--- src/rtl/serial_addsub_unit_if.sv ---
// Operand/result handshake bundle for serial_addsub_unit.
// ovf exists only when ADDSUB_OVF_EN is defined.
interface serial_addsub_unit_if #(
  parameter int WIDTH = 16
);
  logic             in_valid;
  logic             in_ready;
  logic             mode;
  logic [WIDTH-1:0] a;
  logic [WIDTH-1:0] b;
  logic             cin;
  logic             out_valid;
  logic             out_ready;
  logic [WIDTH-1:0] result;
  logic             cout;
`ifdef ADDSUB_OVF_EN
  logic             ovf;

  modport master (
    output in_valid, mode, a, b, cin, out_ready,
    input  in_ready, out_valid, result, cout, ovf
  );

  modport slave (
    input  in_valid, mode, a, b, cin, out_ready,
    output in_ready, out_valid, result, cout, ovf
  );
`else
  modport master (
    output in_valid, mode, a, b, cin, out_ready,
    input  in_ready, out_valid, result, cout
  );

  modport slave (
    input  in_valid, mode, a, b, cin, out_ready,
    output in_ready, out_valid, result, cout
  );
`endif
endinterface

--- src/rtl/serial_addsub_unit.sv ---
// Digit-serial add/subtract, DIGIT bits per cycle, LSB first.
// Optional signed overflow flag: define ADDSUB_OVF_EN.
module serial_addsub_unit #(
  parameter int WIDTH = 16,
  parameter int DIGIT = 4
) (
  input  logic              clk,
  input  logic              rst,
  serial_addsub_unit_if.slave io
);

  localparam int NDIG = WIDTH / DIGIT;
  localparam int CW   = (NDIG > 1) ? $clog2(NDIG) : 1;

  typedef enum logic [1:0] {
    IDLE,
    RUN,
    DONE
  } state_t;

  state_t state;
  state_t state_n;

  logic [WIDTH-1:0] a_q;
  logic [WIDTH-1:0] b_q;
  logic [WIDTH-1:0] res_q;
  logic             mode_q;
  logic             c_q;
  logic [CW-1:0]    cnt;

  logic [DIGIT-1:0] xd;
  logic [DIGIT-1:0] yd;
  logic [DIGIT-1:0] sd;
  logic             c_nx;
  logic             c_msb;
  logic             last;
  logic             accept;
  logic             retire;

  assign last   = (cnt == CW'(NDIG - 1));
  assign accept = (state == IDLE) && io.in_valid;
  assign retire = (state == DONE) && io.out_ready;

  assign xd = a_q[int'(cnt)*DIGIT +: DIGIT];
  assign yd = b_q[int'(cnt)*DIGIT +: DIGIT];

  always_ff @(posedge clk) begin
    if (rst) begin
      state <= IDLE;
    end else begin
      state <= state_n;
    end
  end

  always_comb begin
    state_n      = state;
    io.in_ready  = 1'b0;
    io.out_valid = 1'b0;
    unique case (state)
      IDLE: begin
        io.in_ready = 1'b1;
        if (io.in_valid) begin
          state_n = RUN;
        end
      end
      RUN: begin
        if (last) begin
          state_n = DONE;
        end
      end
      DONE: begin
        io.out_valid = 1'b1;
        if (io.out_ready) begin
          state_n = IDLE;
        end
      end
      default: state_n = IDLE;
    endcase
  end

  // c_msb keeps the carry/borrow entering the top cell of the digit
  always_comb begin
    c_nx  = c_q;
    c_msb = c_q;
    sd    = '0;
    for (int i = 0; i < DIGIT; i++) begin
      if (i == DIGIT - 1) begin
        c_msb = c_nx;
      end
      sd[i] = xd[i] ^ yd[i] ^ c_nx;
      if (mode_q) begin
        c_nx = (~xd[i] & yd[i])
             | (~(xd[i] ^ yd[i]) & c_nx);
      end else begin
        c_nx = (xd[i] & yd[i])
             | (yd[i] & c_nx)
             | (xd[i] & c_nx);
      end
    end
  end

  always_ff @(posedge clk) begin
    if (rst) begin
      a_q    <= '0;
      b_q    <= '0;
      res_q  <= '0;
      mode_q <= 1'b0;
      c_q    <= 1'b0;
      cnt    <= '0;
    end else if (accept) begin
      a_q    <= io.a;
      b_q    <= io.b;
      res_q  <= '0;
      mode_q <= io.mode;
      c_q    <= io.cin;
      cnt    <= '0;
    end else if (state == RUN) begin
      res_q[int'(cnt)*DIGIT +: DIGIT] <= sd;
      c_q <= c_nx;
      cnt <= last ? '0 : cnt + 1'b1;
    end
  end

  assign io.result = res_q;
  assign io.cout   = c_q;

`ifdef ADDSUB_OVF_EN
  logic ovf_q;

  always_ff @(posedge clk) begin
    if (rst) begin
      ovf_q <= 1'b0;
    end else if (accept || retire) begin
      ovf_q <= 1'b0;
    end else if ((state == RUN) && last) begin
      ovf_q <= c_msb ^ c_nx;
    end
  end

  assign io.ovf = ovf_q & (state == DONE);
`else
  logic unused_msb;
  assign unused_msb = c_msb;
`endif

endmodule

--- src/flat_wrapper.sv ---
// flat-port wrapper written by rule: the top's interface ports become plain ports
module serial_addsub_unit_flat 
#(
  parameter int WIDTH = 16,
  parameter int DIGIT = 4
)
  (clk, rst, io_in_valid, io_mode, io_a, io_b, io_cin, io_out_ready, io_in_ready, io_out_valid, io_result, io_cout);
  serial_addsub_unit_if #(.WIDTH(WIDTH)) io_i ();
  input  logic clk;
  input  logic rst;
  input wire logic [$bits(io_i.in_valid)-1:0] io_in_valid;
  input wire logic [$bits(io_i.mode)-1:0] io_mode;
  input wire logic [$bits(io_i.a)-1:0] io_a;
  input wire logic [$bits(io_i.b)-1:0] io_b;
  input wire logic [$bits(io_i.cin)-1:0] io_cin;
  input wire logic [$bits(io_i.out_ready)-1:0] io_out_ready;
  output wire logic [$bits(io_i.in_ready)-1:0] io_in_ready;
  output wire logic [$bits(io_i.out_valid)-1:0] io_out_valid;
  output wire logic [$bits(io_i.result)-1:0] io_result;
  output wire logic [$bits(io_i.cout)-1:0] io_cout;
  assign io_i.in_valid = io_in_valid;
  assign io_i.mode = io_mode;
  assign io_i.a = io_a;
  assign io_i.b = io_b;
  assign io_i.cin = io_cin;
  assign io_i.out_ready = io_out_ready;
  assign io_in_ready = io_i.in_ready;
  assign io_out_valid = io_i.out_valid;
  assign io_result = io_i.result;
  assign io_cout = io_i.cout;
  serial_addsub_unit #(.WIDTH(WIDTH), .DIGIT(DIGIT)) u_core (.clk(clk), .rst(rst), .io(io_i));
endmodule
--- config.mk ---
export PLATFORM = ihp-sg13g2
export DESIGN_NAME = serial_addsub_unit_flat
export DESIGN_NICKNAME = d
export VERILOG_FILES = /design/src/rtl/serial_addsub_unit_if.sv /design/src/rtl/serial_addsub_unit.sv /design/src/flat_wrapper.sv
export SDC_FILE = /design/constraint.sdc
export NUM_CORES = 1
export LEC_CHECK = 0
export ABC_AREA = 1
export CORE_UTILIZATION = 60
export CTS_BUF_LIST = sg13g2_buf_8
export CTS_CLUSTER_SIZE = 4
export DETAILED_ROUTE_END_ITERATION = 6
export DONT_BUFFER_PORTS = 1
export PLACE_DENSITY = 0.8
export SYNTH_ARGS = -nofsm -noshare
export SYNTH_HDL_FRONTEND = slang
export SYNTH_SLANG_ARGS = --single-unit
--- constraint.sdc ---
create_clock -name clk -period 1.8 [get_ports clk]
set_clock_uncertainty 0.1 [all_clocks]
set_input_delay 0.36 -clock clk [delete_from_list [all_inputs] [get_ports clk]]
set_output_delay 0.36 -clock clk [all_outputs]
set_load 0.03 [all_outputs]
## Yosys cells after proc, flatten, opt, wreduce, memory -nomap -nowiden

Index checks and enable logic that the tools add are counted.

| storage, ports and cells | value |
|---|---|
| output and inout bits | 19 |
| input bits | 38 |
| register bits | 54 |
| logic and storage cells | 86 |

| cells by class | value |
|---|---|
| add/sub/neg operators | 2 |
| muxes and demuxes | 14 |
| bitwise gates (word level) | 48 |
| eq/ne operators | 6 |
| reductions and logical operators | 5 |
| shift operators | 4 |

Operators with widths:

| cell | number |
|---|---|
| $neg 4->33 | 1 |
| $shift 4x33->16 const A | 1 |
| $shiftx 4x33->16 | 1 |
| $shiftx 16x5->4 | 2 |
| $and 1x1->1 | 20 |
| $bwmux 16 | 1 |
| $or 1x1->1 | 12 |
| $mux 1 | 8 |
| $mux 2 | 4 |
| $not 1->1 | 8 |
| $xor 1x1->1 | 8 |
| $pmux 2 s3 | 1 |
| $eq 2x2->1 const B | 2 |
| $ne 2x2->1 const B | 2 |
| $reduce_and 3->1 | 1 |
| $add 2x1->2 const B | 1 |
| $eq 2x1->1 const B | 1 |
| $logic_not 2->1 | 1 |
| $ne 2x1->1 const B | 1 |
| $reduce_bool 2->1 | 1 |
| $reduce_or 2->1 | 1 |
| $logic_and 1x1->1 | 1 |

## Longest topological paths before layout

Gate-level depths: netlist of run 1.

| logic depth | value |
|---|---|
| word-level depth | 20 |
| mapped depth | 17 |
| depth with buffers taken out | 16 |

## Worst setup path after synthesis of run 1

No wires, ideal clock.

| timing path | value |
|---|---|
| path type | reg-to-reg |
| from | register u_core.cnt[1] |
| to | register u_core.res_q[14], in the netlist u_core.io.result[14] |
| required time | 1.568 ns |
| buffers on the path | 0 |
| path slack | 0.434 ns |
| arrival | 1.134 ns |
| setup time | 0.132 ns |
| stages on the path, launching flop included | 15 |
| cell sequence | dfrbpq_1 -> inv_2 -> nand2_2 -> nor2_1 -> nor2_2 -> nand2_2 -> nand2_1 -> nand2_1 -> nand2_1 -> nand3_1 -> nand2_1 -> nand3_1 -> nand2_1 -> xor2_1 -> a21oi_1 |

| on the way | value |
|---|---|
| cells in the longest elaborated chain, start to end | 17 |

Ends and longest elaborated chain:

| item | line | RTL |
|---|---|---|
| start: declaration | serial_addsub_unit.sv:29 | `logic [CW-1:0] cnt;` |
| start signal: assignment | serial_addsub_unit.sv:120 | `cnt <= last ? '0 : cnt + 1'b1;` |
| $shiftx 16x5->4, on equally long branches | serial_addsub_unit.sv:44, serial_addsub_unit.sv:45 |  |
| $xor 1x1->1 | serial_addsub_unit.sv:90, serial_addsub_unit.sv:93 |  |
| $not 1->1 | serial_addsub_unit.sv:93 | `\| (~(xd[i] ^ yd[i]) & c_nx);` |
| $and 1x1->1 | serial_addsub_unit.sv:93 |  |
| $or 1x1->1 | serial_addsub_unit.sv:93 |  |
| $mux 1 | serial_addsub_unit.sv:91 | `if (mode_q) begin` |
| $and 1x1->1 | serial_addsub_unit.sv:96 | `\| (yd[i] & c_nx)` |
| $or 1x1->1 | serial_addsub_unit.sv:96 |  |
| $or 1x1->1 | serial_addsub_unit.sv:97 | `\| (xd[i] & c_nx);` |
| $mux 1 | serial_addsub_unit.sv:91 |  |
| $and 1x1->1 | serial_addsub_unit.sv:96 |  |
| $or 1x1->1 | serial_addsub_unit.sv:96 |  |
| $or 1x1->1 | serial_addsub_unit.sv:97 |  |
| $mux 1 | serial_addsub_unit.sv:91 |  |
| $xor 1x1->1 | serial_addsub_unit.sv:90 | `sd[i] = xd[i] ^ yd[i] ^ c_nx;` |
| $shiftx 4x33->16 | serial_addsub_unit.sv:118 | `res_q[int'(cnt)*DIGIT +: DIGIT] <= sd;` |
| $bwmux 16 * | serial_addsub_unit.sv:118 |  |
| end signal: assignment | serial_addsub_unit.sv:106 | `res_q <= '0;` |
| end signal: assignment | serial_addsub_unit.sv:113 | `res_q <= '0;` |
| end signal: indexed assignment | serial_addsub_unit.sv:118 |  |
| end: declaration | serial_addsub_unit.sv:26 | `logic [WIDTH-1:0] res_q;` |

Every way passes the cells marked *; elsewhere a longest branch is shown, timed or not.
A chain may end at the register's enable or synchronous reset.

## Worst setup path after layout of run 1

| timing path | value |
|---|---|
| from | register u_core.cnt[1] |
| to | register u_core.res_q[7], in the netlist u_core.io.result[7] |

Same word-level chain as after synthesis.

==> metrics.csv, run 1 <==
stage,metric,value,unit
drt,drt-pass1-iter-count,4,
sta,setup_violations,0,
drt,viasPerCell,5.62,
global_routing,groute.layer.metal3.usage,12.4,%
sta,drv_fanout,0,
floorplanning,die_y,124,um
setup_path,required,1.74,ns
power_and_ir_drop,p_leak,0.166,uW
layout,diodes,0,
yosys,yosysTopAreaCellShare,55.4,%
floorplanning,tap_cells,0,
yosys,synth-seq-cells,54,
setup_path,cp_max_fo,7,
min_path,hp-class,input port to flip-flop,
floorplanning,rows,23,
setup_path,crit_type,flip-flop to flip-flop,
layout,layout-drive-gt1-share,6.58,%
layout,layout-area-overhead-vs-synth,14.4,%
clock_tree,postCtsSetupBuffers,0,
min_path,min_path_cells,1,
sta,period_needed,1.66,ns
floorplanning,ios,57,
setup_path,reg2reg_depth,16,
yosys,avgSynthCellArea,15.7,um^2
global_routing,grt_pass1_vias,2153,
drt,drt-total-wl,8360,um
layout,final_util,70.7,%
yosys,synth_area_leaders,"dfrbpq_1 55%, a21oi_1 11%, o21ai_1 9.5%",
clock_tree,cts.clk_slew.worst_paths,0.03,ns
yosys,synth-main-ff-cell,dfrbpq_1,
setup_path,r2r-end,u_core.io.result[7],
power_and_ir_drop,power.total,2630,uW
drt,wirelength_metal2,4380,um
setup_path,start_kind,flip-flop,
job,maxCapViolations,0,
drt,drc,0,
drt,vias,2134,
yosys,ys_types,25,
min_path,min_from,rst,
global_routing,grt_max_degree,10,
yosys,yosys_warnings,1,
global_routing,use_metal2,19.5,%
global_routing,overflow,0,
drt,wl_per_cell,22.0,um
clock_tree,cts_tree,done,
status,status,finished clean,
sta,grt_setup_unrepaired,false,
clock_tree,ctsHtreeMaxLevel,3,
setup_path,cp.arrival,1.61,ns
setup_path,crit_path_end_kind,flip-flop,
sta,tns,0,ns
sta,post-route-period-util,92.3,%
placement,placed_area,5220,um^2
global_routing,track_usage,7.79,%
placement,place_congestion,0.511,
clock_tree,cts.sinks,54,
sta,tightest_slew,0.336,ns
drt,ant_nets,0,
drt,first_iter_violations,80,
placement,dp_hpwl,6790,um
floorplanning,die_w,124,um
floorplanning,fp.coreArea,7720,um^2
yosys,synth_top_area_cell,dfrbpq_1,
global_routing,grt_util_metal4,0.183,%
yosys,netlist_area,4770,um^2
power_and_ir_drop,ir_worst_vdd,3910,uV
min_path,whs_endpoint,u_core.state[0],
floorplanning,die_area,15400,um^2
sta,hold_violations,0,
global_routing,antenna_found_initial,0,
clock_tree,root_buffer,buf_8,
drt,route.metal3.wl,3700,um
clock_tree,cts_buffers,9,
yosys,netlist_instances,304,
sta,slew_violations,0,
floorplanning,start_util,61.8,%
setup_path,reg2reg_from,u_core.cnt[1],
global_routing,grt_pass1_wl,13400,um
layout,layout.nets,418,
yosys,synth_seq_area_share,55.4,%
setup_path,r2r_setup_slack,0.14,ns
power_and_ir_drop,power_density,481,nW/um^2
placement,io_buffers,0,
sta,clock.fmax,0.602,GHz
clock_tree,ctsLongestPathBuffers,2,
layout,design_area,5460,um^2
clock_tree,clock_latency,0.17,ns
drt,dr_wl_metal4,274,um
sta,slew_headroom,86.6,%
global_routing,top_usage_layer,Metal2,
[area by class of cell]
cell class	count	area [um^2]
clock buffers	9	212
fillers	381	2260
flip-flops and latches	54	2650
inverters	48	276
multi-input cells	189	1740
clock inverters	2	10.9
tie cells	54	392
repair buffers	24	183
[cells by family after synthesis]
group                     share of synthesized area, %
AOI/OAI and AO/OA                                 22.9
and+or+nand+nor                                   11.1
buffers and inverters                             7.95
DFF                                               55.4
xor gates and xnor gates                          2.43
other                                            0.152
[power by group]
| part | internal, uW | switching (uW) | total, uW |
|---|---|---|---|
| clock network | 371 | 269 | 640 |
| registers | 1710 | 36.7 | 1750 |
| logic | 77.4 | 159 | 237 |
| total | 2160 | 464 | 2630 |
[Yosys cell counts, types with 2 or more instances]
| library cell | count |
|---|---|
| xor2_1 | 3 |
| nor2_1 | 16 |
| xnor2_1 | 5 |
| o21ai_1 | 50 |
| a221oi_1 | 2 |
| nand2_2 | 4 |
| buf_1 | 11 |
| nand2b_2 | 2 |
| a22oi_1 | 7 |
| nand2_1 | 27 |
| nor2_2 | 4 |
| dfrbpq_1 | 54 |
| a21oi_1 | 56 |
| nand3_1 | 7 |
| inv_1 | 46 |
[state kept, by name, summed over array words and instances, names as in the netlist]
register,count
u_core.a_q,16
u_core.b_q,16
u_core.cnt,2
u_core.io.cout,1
u_core.io.result,16
u_core.mode_q,1
u_core.state,2
[cell usage in the layout (no fill, tap or decap), drive strengths merged, types with 2 or more instances in the layout]
cell type / netlist / layout
a21oi: 57 / 57
a221oi: 2 / 2
a22oi: 7 / 7
buf: 12 / 33
dfrbpq: 54 / 54
inv: 48 / 50
nand2: 31 / 31
nand2b: 3 / 3
nand3: 7 / 7
nor2: 20 / 20
o21ai: 50 / 50
tiehi: 1 / 54
xnor2: 5 / 5
xor2: 3 / 3
[how the worst max path moves through the flow]
stage	start	to	slack, ns
floorplan	u_core.cnt[1]	u_core.io.result[14]	0.43
global placement	u_core.cnt[0]	u_core.io.result[2]	0.22
detailed placement	u_core.cnt[0]	u_core.io.result[2]	0.14
CTS	u_core.cnt[0]	u_core.io.result[2]	0.13
global route	u_core.cnt[1]	u_core.io.result[7]	0.004
finish	u_core.cnt[1]	u_core.io.result[7]	0.14
[per-layer routing]
| layer | share of wire, % | vias up |
|---|---|---|
| Metal1 | - | 1150 |
| Metal2 | 52 | 943 |
| Metal3 | 44 | 39 |
| Metal4 | 3.3 | 2 |
| Metal5 | 0.048 | - |
[critical path: stages, from the launching register on]
cell      delay [ns]
dfrbpq_1        0.29
inv_2           0.09
nand2_2         0.06
nor2_1          0.05
nor2_2          0.08
nand2_2         0.07
nand2_1         0.05
nand2_1         0.05
nand2_1         0.05
nand3_1         0.10
nand2_1         0.08
nand3_1         0.10
nand2_1         0.09
nand2_1         0.06
nand2_1         0.04
nand2_2         0.08
a21oi_1         0.09
[timing repair]
| item | 4_1_cts | 5_1_grt |
|---|---|---|
| endpoints found under the hold margin | 0 | 0 |
| gates resized for setup | 0 | 2 |
| endpoints found under the setup margin | 0 | 8 |
| hold buffers | 0 | 0 |
[per-stage QoR]
| stage | setup slack [ns] | std cells | hold slack [ns] |
|---|---|---|---|
| 6_report | 0.138 | 380 | 0.140 |
| 5_1_grt | 0.00395 | 380 | 0.121 |
| 4_1_cts | 0.127 | 379 | 0.130 |
| 3_5_place_dp | 0.144 | 368 | 0.181 |
| 3_3_place_gp | 0.222 | 368 | 0.180 |
| 2_1_floorplan | 0.434 | 357 | 0.166 |
Note: power is estimated with default switching activity, not from simulation.
==> run 2: changes to the inputs <==
==> constraint.sdc (replaced) <==
create_clock -name clk -period 2.15 [get_ports clk]
set_clock_uncertainty 0.1 [all_clocks]
set_input_delay 0.43 -clock clk [delete_from_list [all_inputs] [get_ports clk]]
set_output_delay 0.43 -clock clk [all_outputs]
set_load 0.03 [all_outputs]
==> metrics.csv, run 2 (synthesis results as in run 1) <==
stage,metric,value,unit,change
floorplanning,start_util,61.8,%,unchanged
clock_tree,cts.sinks,54,,unchanged
power_and_ir_drop,combinationalPowerShare,9.0,%,about the same
clock_tree,ctsHtreeMaxLevel,3,,unchanged
drt,drc,0,,unchanged
layout,layout.nets,417,,-0.24%
placement,placed_area,5220,um^2,about the same
layout,design_area,5440,um^2,-0.33%
setup_path,critical_path.max_stage_delay,0.26,ns,-0.03 ns
setup_path,r2r-end,u_core.io.result[14],,
sta,hold_violations,0,,unchanged
placement,io_buffers,0,,unchanged
clock_tree,cts-resized-gates,0,,unchanged
drt,wl_per_cell,21.9,um,-0.30%
sta,slew_violations,0,,unchanged
setup_path,reg2reg_depth,11,,-5
drt,drt-total-wl,8320,um,-0.56%
power_and_ir_drop,switching_power,392,uW,-16%
status,status,finished clean,,
drt,viasPerCell,5.51,,-1.9%
clock_tree,root_buffer,buf_8,,
power_and_ir_drop,p_int,1810,uW,-16%
layout,layout-drive-gt1-share,5.80,%,-0.77 points
min_path,min_from,u_core.a_q[14],,
placement,place_congestion,0.503,,-1.6%
layout,diodes,0,,unchanged
floorplanning,die_y,124,um,unchanged
sta,grt_setup_unrepaired,false,,
clock_tree,cts.clk_slew.worst_paths,0.03,ns,about the same
setup_path,r2r_setup_slack,0.39,ns,+0.25 ns
setup_path,crit_type,flip-flop to flip-flop,,
clock_tree,cts_tree,done,,
setup_path,path_buf_inv,1,,unchanged
setup_path,cp_max_fo,7,,unchanged
min_path,min_path_cells,2,,+1
clock_tree,cts_buffers,9,,unchanged
sta,drv_fanout,0,,unchanged
floorplanning,die_area,15400,um^2,unchanged
clock_tree,ctsLongestPathBuffers,2,,unchanged
setup_path,crit_path_cell_trace,buf_1 -> nor2_2 -> a22oi_1 -> nand3_1 -> nand2_1 -> nand3_1 -> nand2_1 -> nand3_1 -> nand2_1 -> xor2_1 -> a21oi_1,,
global_routing,antenna_found_initial,0,,unchanged
setup_path,cp.arrival,1.71,ns,+0.10 ns
power_and_ir_drop,clock_power_share,24.5,%,+0.2 points
floorplanning,rows,23,,unchanged
setup_path,start_kind,flip-flop,,
floorplanning,die_w,124,um,unchanged
power_and_ir_drop,pwr-share-seq,66.5,%,about the same
clock_tree,clock_latency,0.17,ns,about the same
global_routing,grt_pass1_wl,13400,um,+0.22%
clock_tree,postCtsSetupBuffers,0,,unchanged
sta,tns,0,ns,unchanged
drt,ant_nets,0,,unchanged
sta,post-route-period-util,82.0,%,-10 points
setup_path,crit_path_end_kind,flip-flop,,
floorplanning,ios,57,,unchanged
sta,slew_headroom,86.8,%,+0.19 points
job,maxCapViolations,0,,unchanged
sta,setup_violations,0,,unchanged
global_routing,overflow,0,,unchanged
setup_path,crit_family,simple AND/OR/NAND/NOR gates,,
clock_tree,cts_hold_buf,0,,unchanged
power_and_ir_drop,switching_share,17.8,%,+0.14 points
sta,period_needed,1.76,ns,+0.100 ns
setup_path,required,2.10,ns,+0.36 ns
setup_path,reg2reg_from,u_core.cnt[0],,
min_path,whs_endpoint,u_core.a_q[14],,
drt,vias,2087,,-2.2%
drt,first_iter_violations,113,,+41%
global_routing,grt_pass1_vias,2177,,+1.1%
layout,layout_common_cells,"56 x a21oi_1, 54 x dfrbpq_1, 54 x tiehi",,
sta,clock.fmax,0.567,GHz,-5.7%
drt,drt-pass1-iter-count,4,,unchanged
setup_path,critPathSlowestCell,dfrbpq_1,,
sta,tightest_slew,0.331,ns,-0.00488 ns
min_path,hp-class,flip-flop to flip-flop,,
layout,final_common_cell,a21oi_1,,
power_and_ir_drop,power_density,404,nW/um^2,-16%
floorplanning,tap_cells,0,,unchanged
layout,nFillCells,371,,-2.6%
global_routing,track_usage,7.81,%,+0.020 points
power_and_ir_drop,ir_worst_vdd,4700,uV,+20%
floorplanning,fp.coreArea,7720,um^2,unchanged
placement,dp_hpwl,6780,um,-0.20%
layout,layout-area-overhead-vs-synth,14.1,%,
global_routing,grt_max_degree,9,,-1
power_and_ir_drop,p_leak,0.167,uW,+0.40%
## run 2: worst min-delay path, stage by stage, from the launching register on
cell	delay, ns
dfrbpq_1	0.18
inv_1	0.03
a21oi_1	0.05
## run 2: cell type report
| cell class | instances | area, um^2 | share of cell area, % |
|---|---|---|---|
| Tie cell | 54 | 392 | 7.20 |
| Multi-Input combinational cell | 189 | 1740 | 32.0 |
| Clock inverter | 2 | 10.9 | 0.200 |
| Clock buffer | 9 | 212 | 3.90 |
| Inverter | 48 | 276 | 5.07 |
| Timing Repair Buffer | 23 | 167 | 3.07 |
| Sequential cell | 54 | 2650 | 48.6 |
## run 2: routing by layer
| metal | wire, um | up-vias | global-route usage, % | part of all wire, % |
|---|---|---|---|---|
| Metal4 | 213 | 0 | 0.122 | 2.6 |
| Metal1 | - | 1146 | - | - |
| Metal3 | 3760 | 33 | 12.4 | 45 |
| Metal5 | 0 | - | 0 | 0 |
| Metal2 | 4340 | 908 | 19.6 | 52 |
## run 2: power by group through the flow
stage | sequential, uW | combinational [uW] | clock (uW)
after CTS | 1470 | 196 | 551
after floorplan | 1470 | 154 | 0
after global routing | 1470 | 225 | 594
after detailed placement | 1480 | 195 | 0
final | 1460 | 198 | 539
after global placement | 1480 | 190 | 0
## run 2: how the worst max path moves through the flow
| stage | start | end | slack, ns | cells past startpoint |
|---|---|---|---|---|
| after floorplan | u_core.cnt[1] | u_core.io.result[14] | 0.78 | 14 |
| after global placement | u_core.cnt[0] | u_core.io.result[2] | 0.48 | 11 |
| after detailed placement | u_core.cnt[0] | u_core.io.result[14] | 0.43 | 11 |
| after CTS | u_core.cnt[0] | u_core.io.result[14] | 0.42 | 11 |
| after global routing | u_core.cnt[0] | u_core.io.result[14] | 0.19 | 12 |
| final | u_core.cnt[0] | u_core.io.result[14] | 0.39 | 11 |
## run 2: through the flow
| step | total power [uW] | worst slack, ns | cells | util, % | hold WS [ns] |
|---|---|---|---|---|---|
| 2_1_floorplan | 1620 | 0.784 | 357 | - | 0.166 |
| 6_report | 2200 | 0.388 | 379 | 70.5 | 0.189 |
| 3_3_place_gp | 1670 | 0.476 | 368 | 67.6 | 0.176 |
| 5_1_grt | 2290 | 0.186 | 379 | 70.5 | 0.190 |
| 3_5_place_dp | 1670 | 0.427 | 368 | 67.6 | 0.182 |
| 4_1_cts | 2210 | 0.418 | 379 | 70.5 | 0.191 |
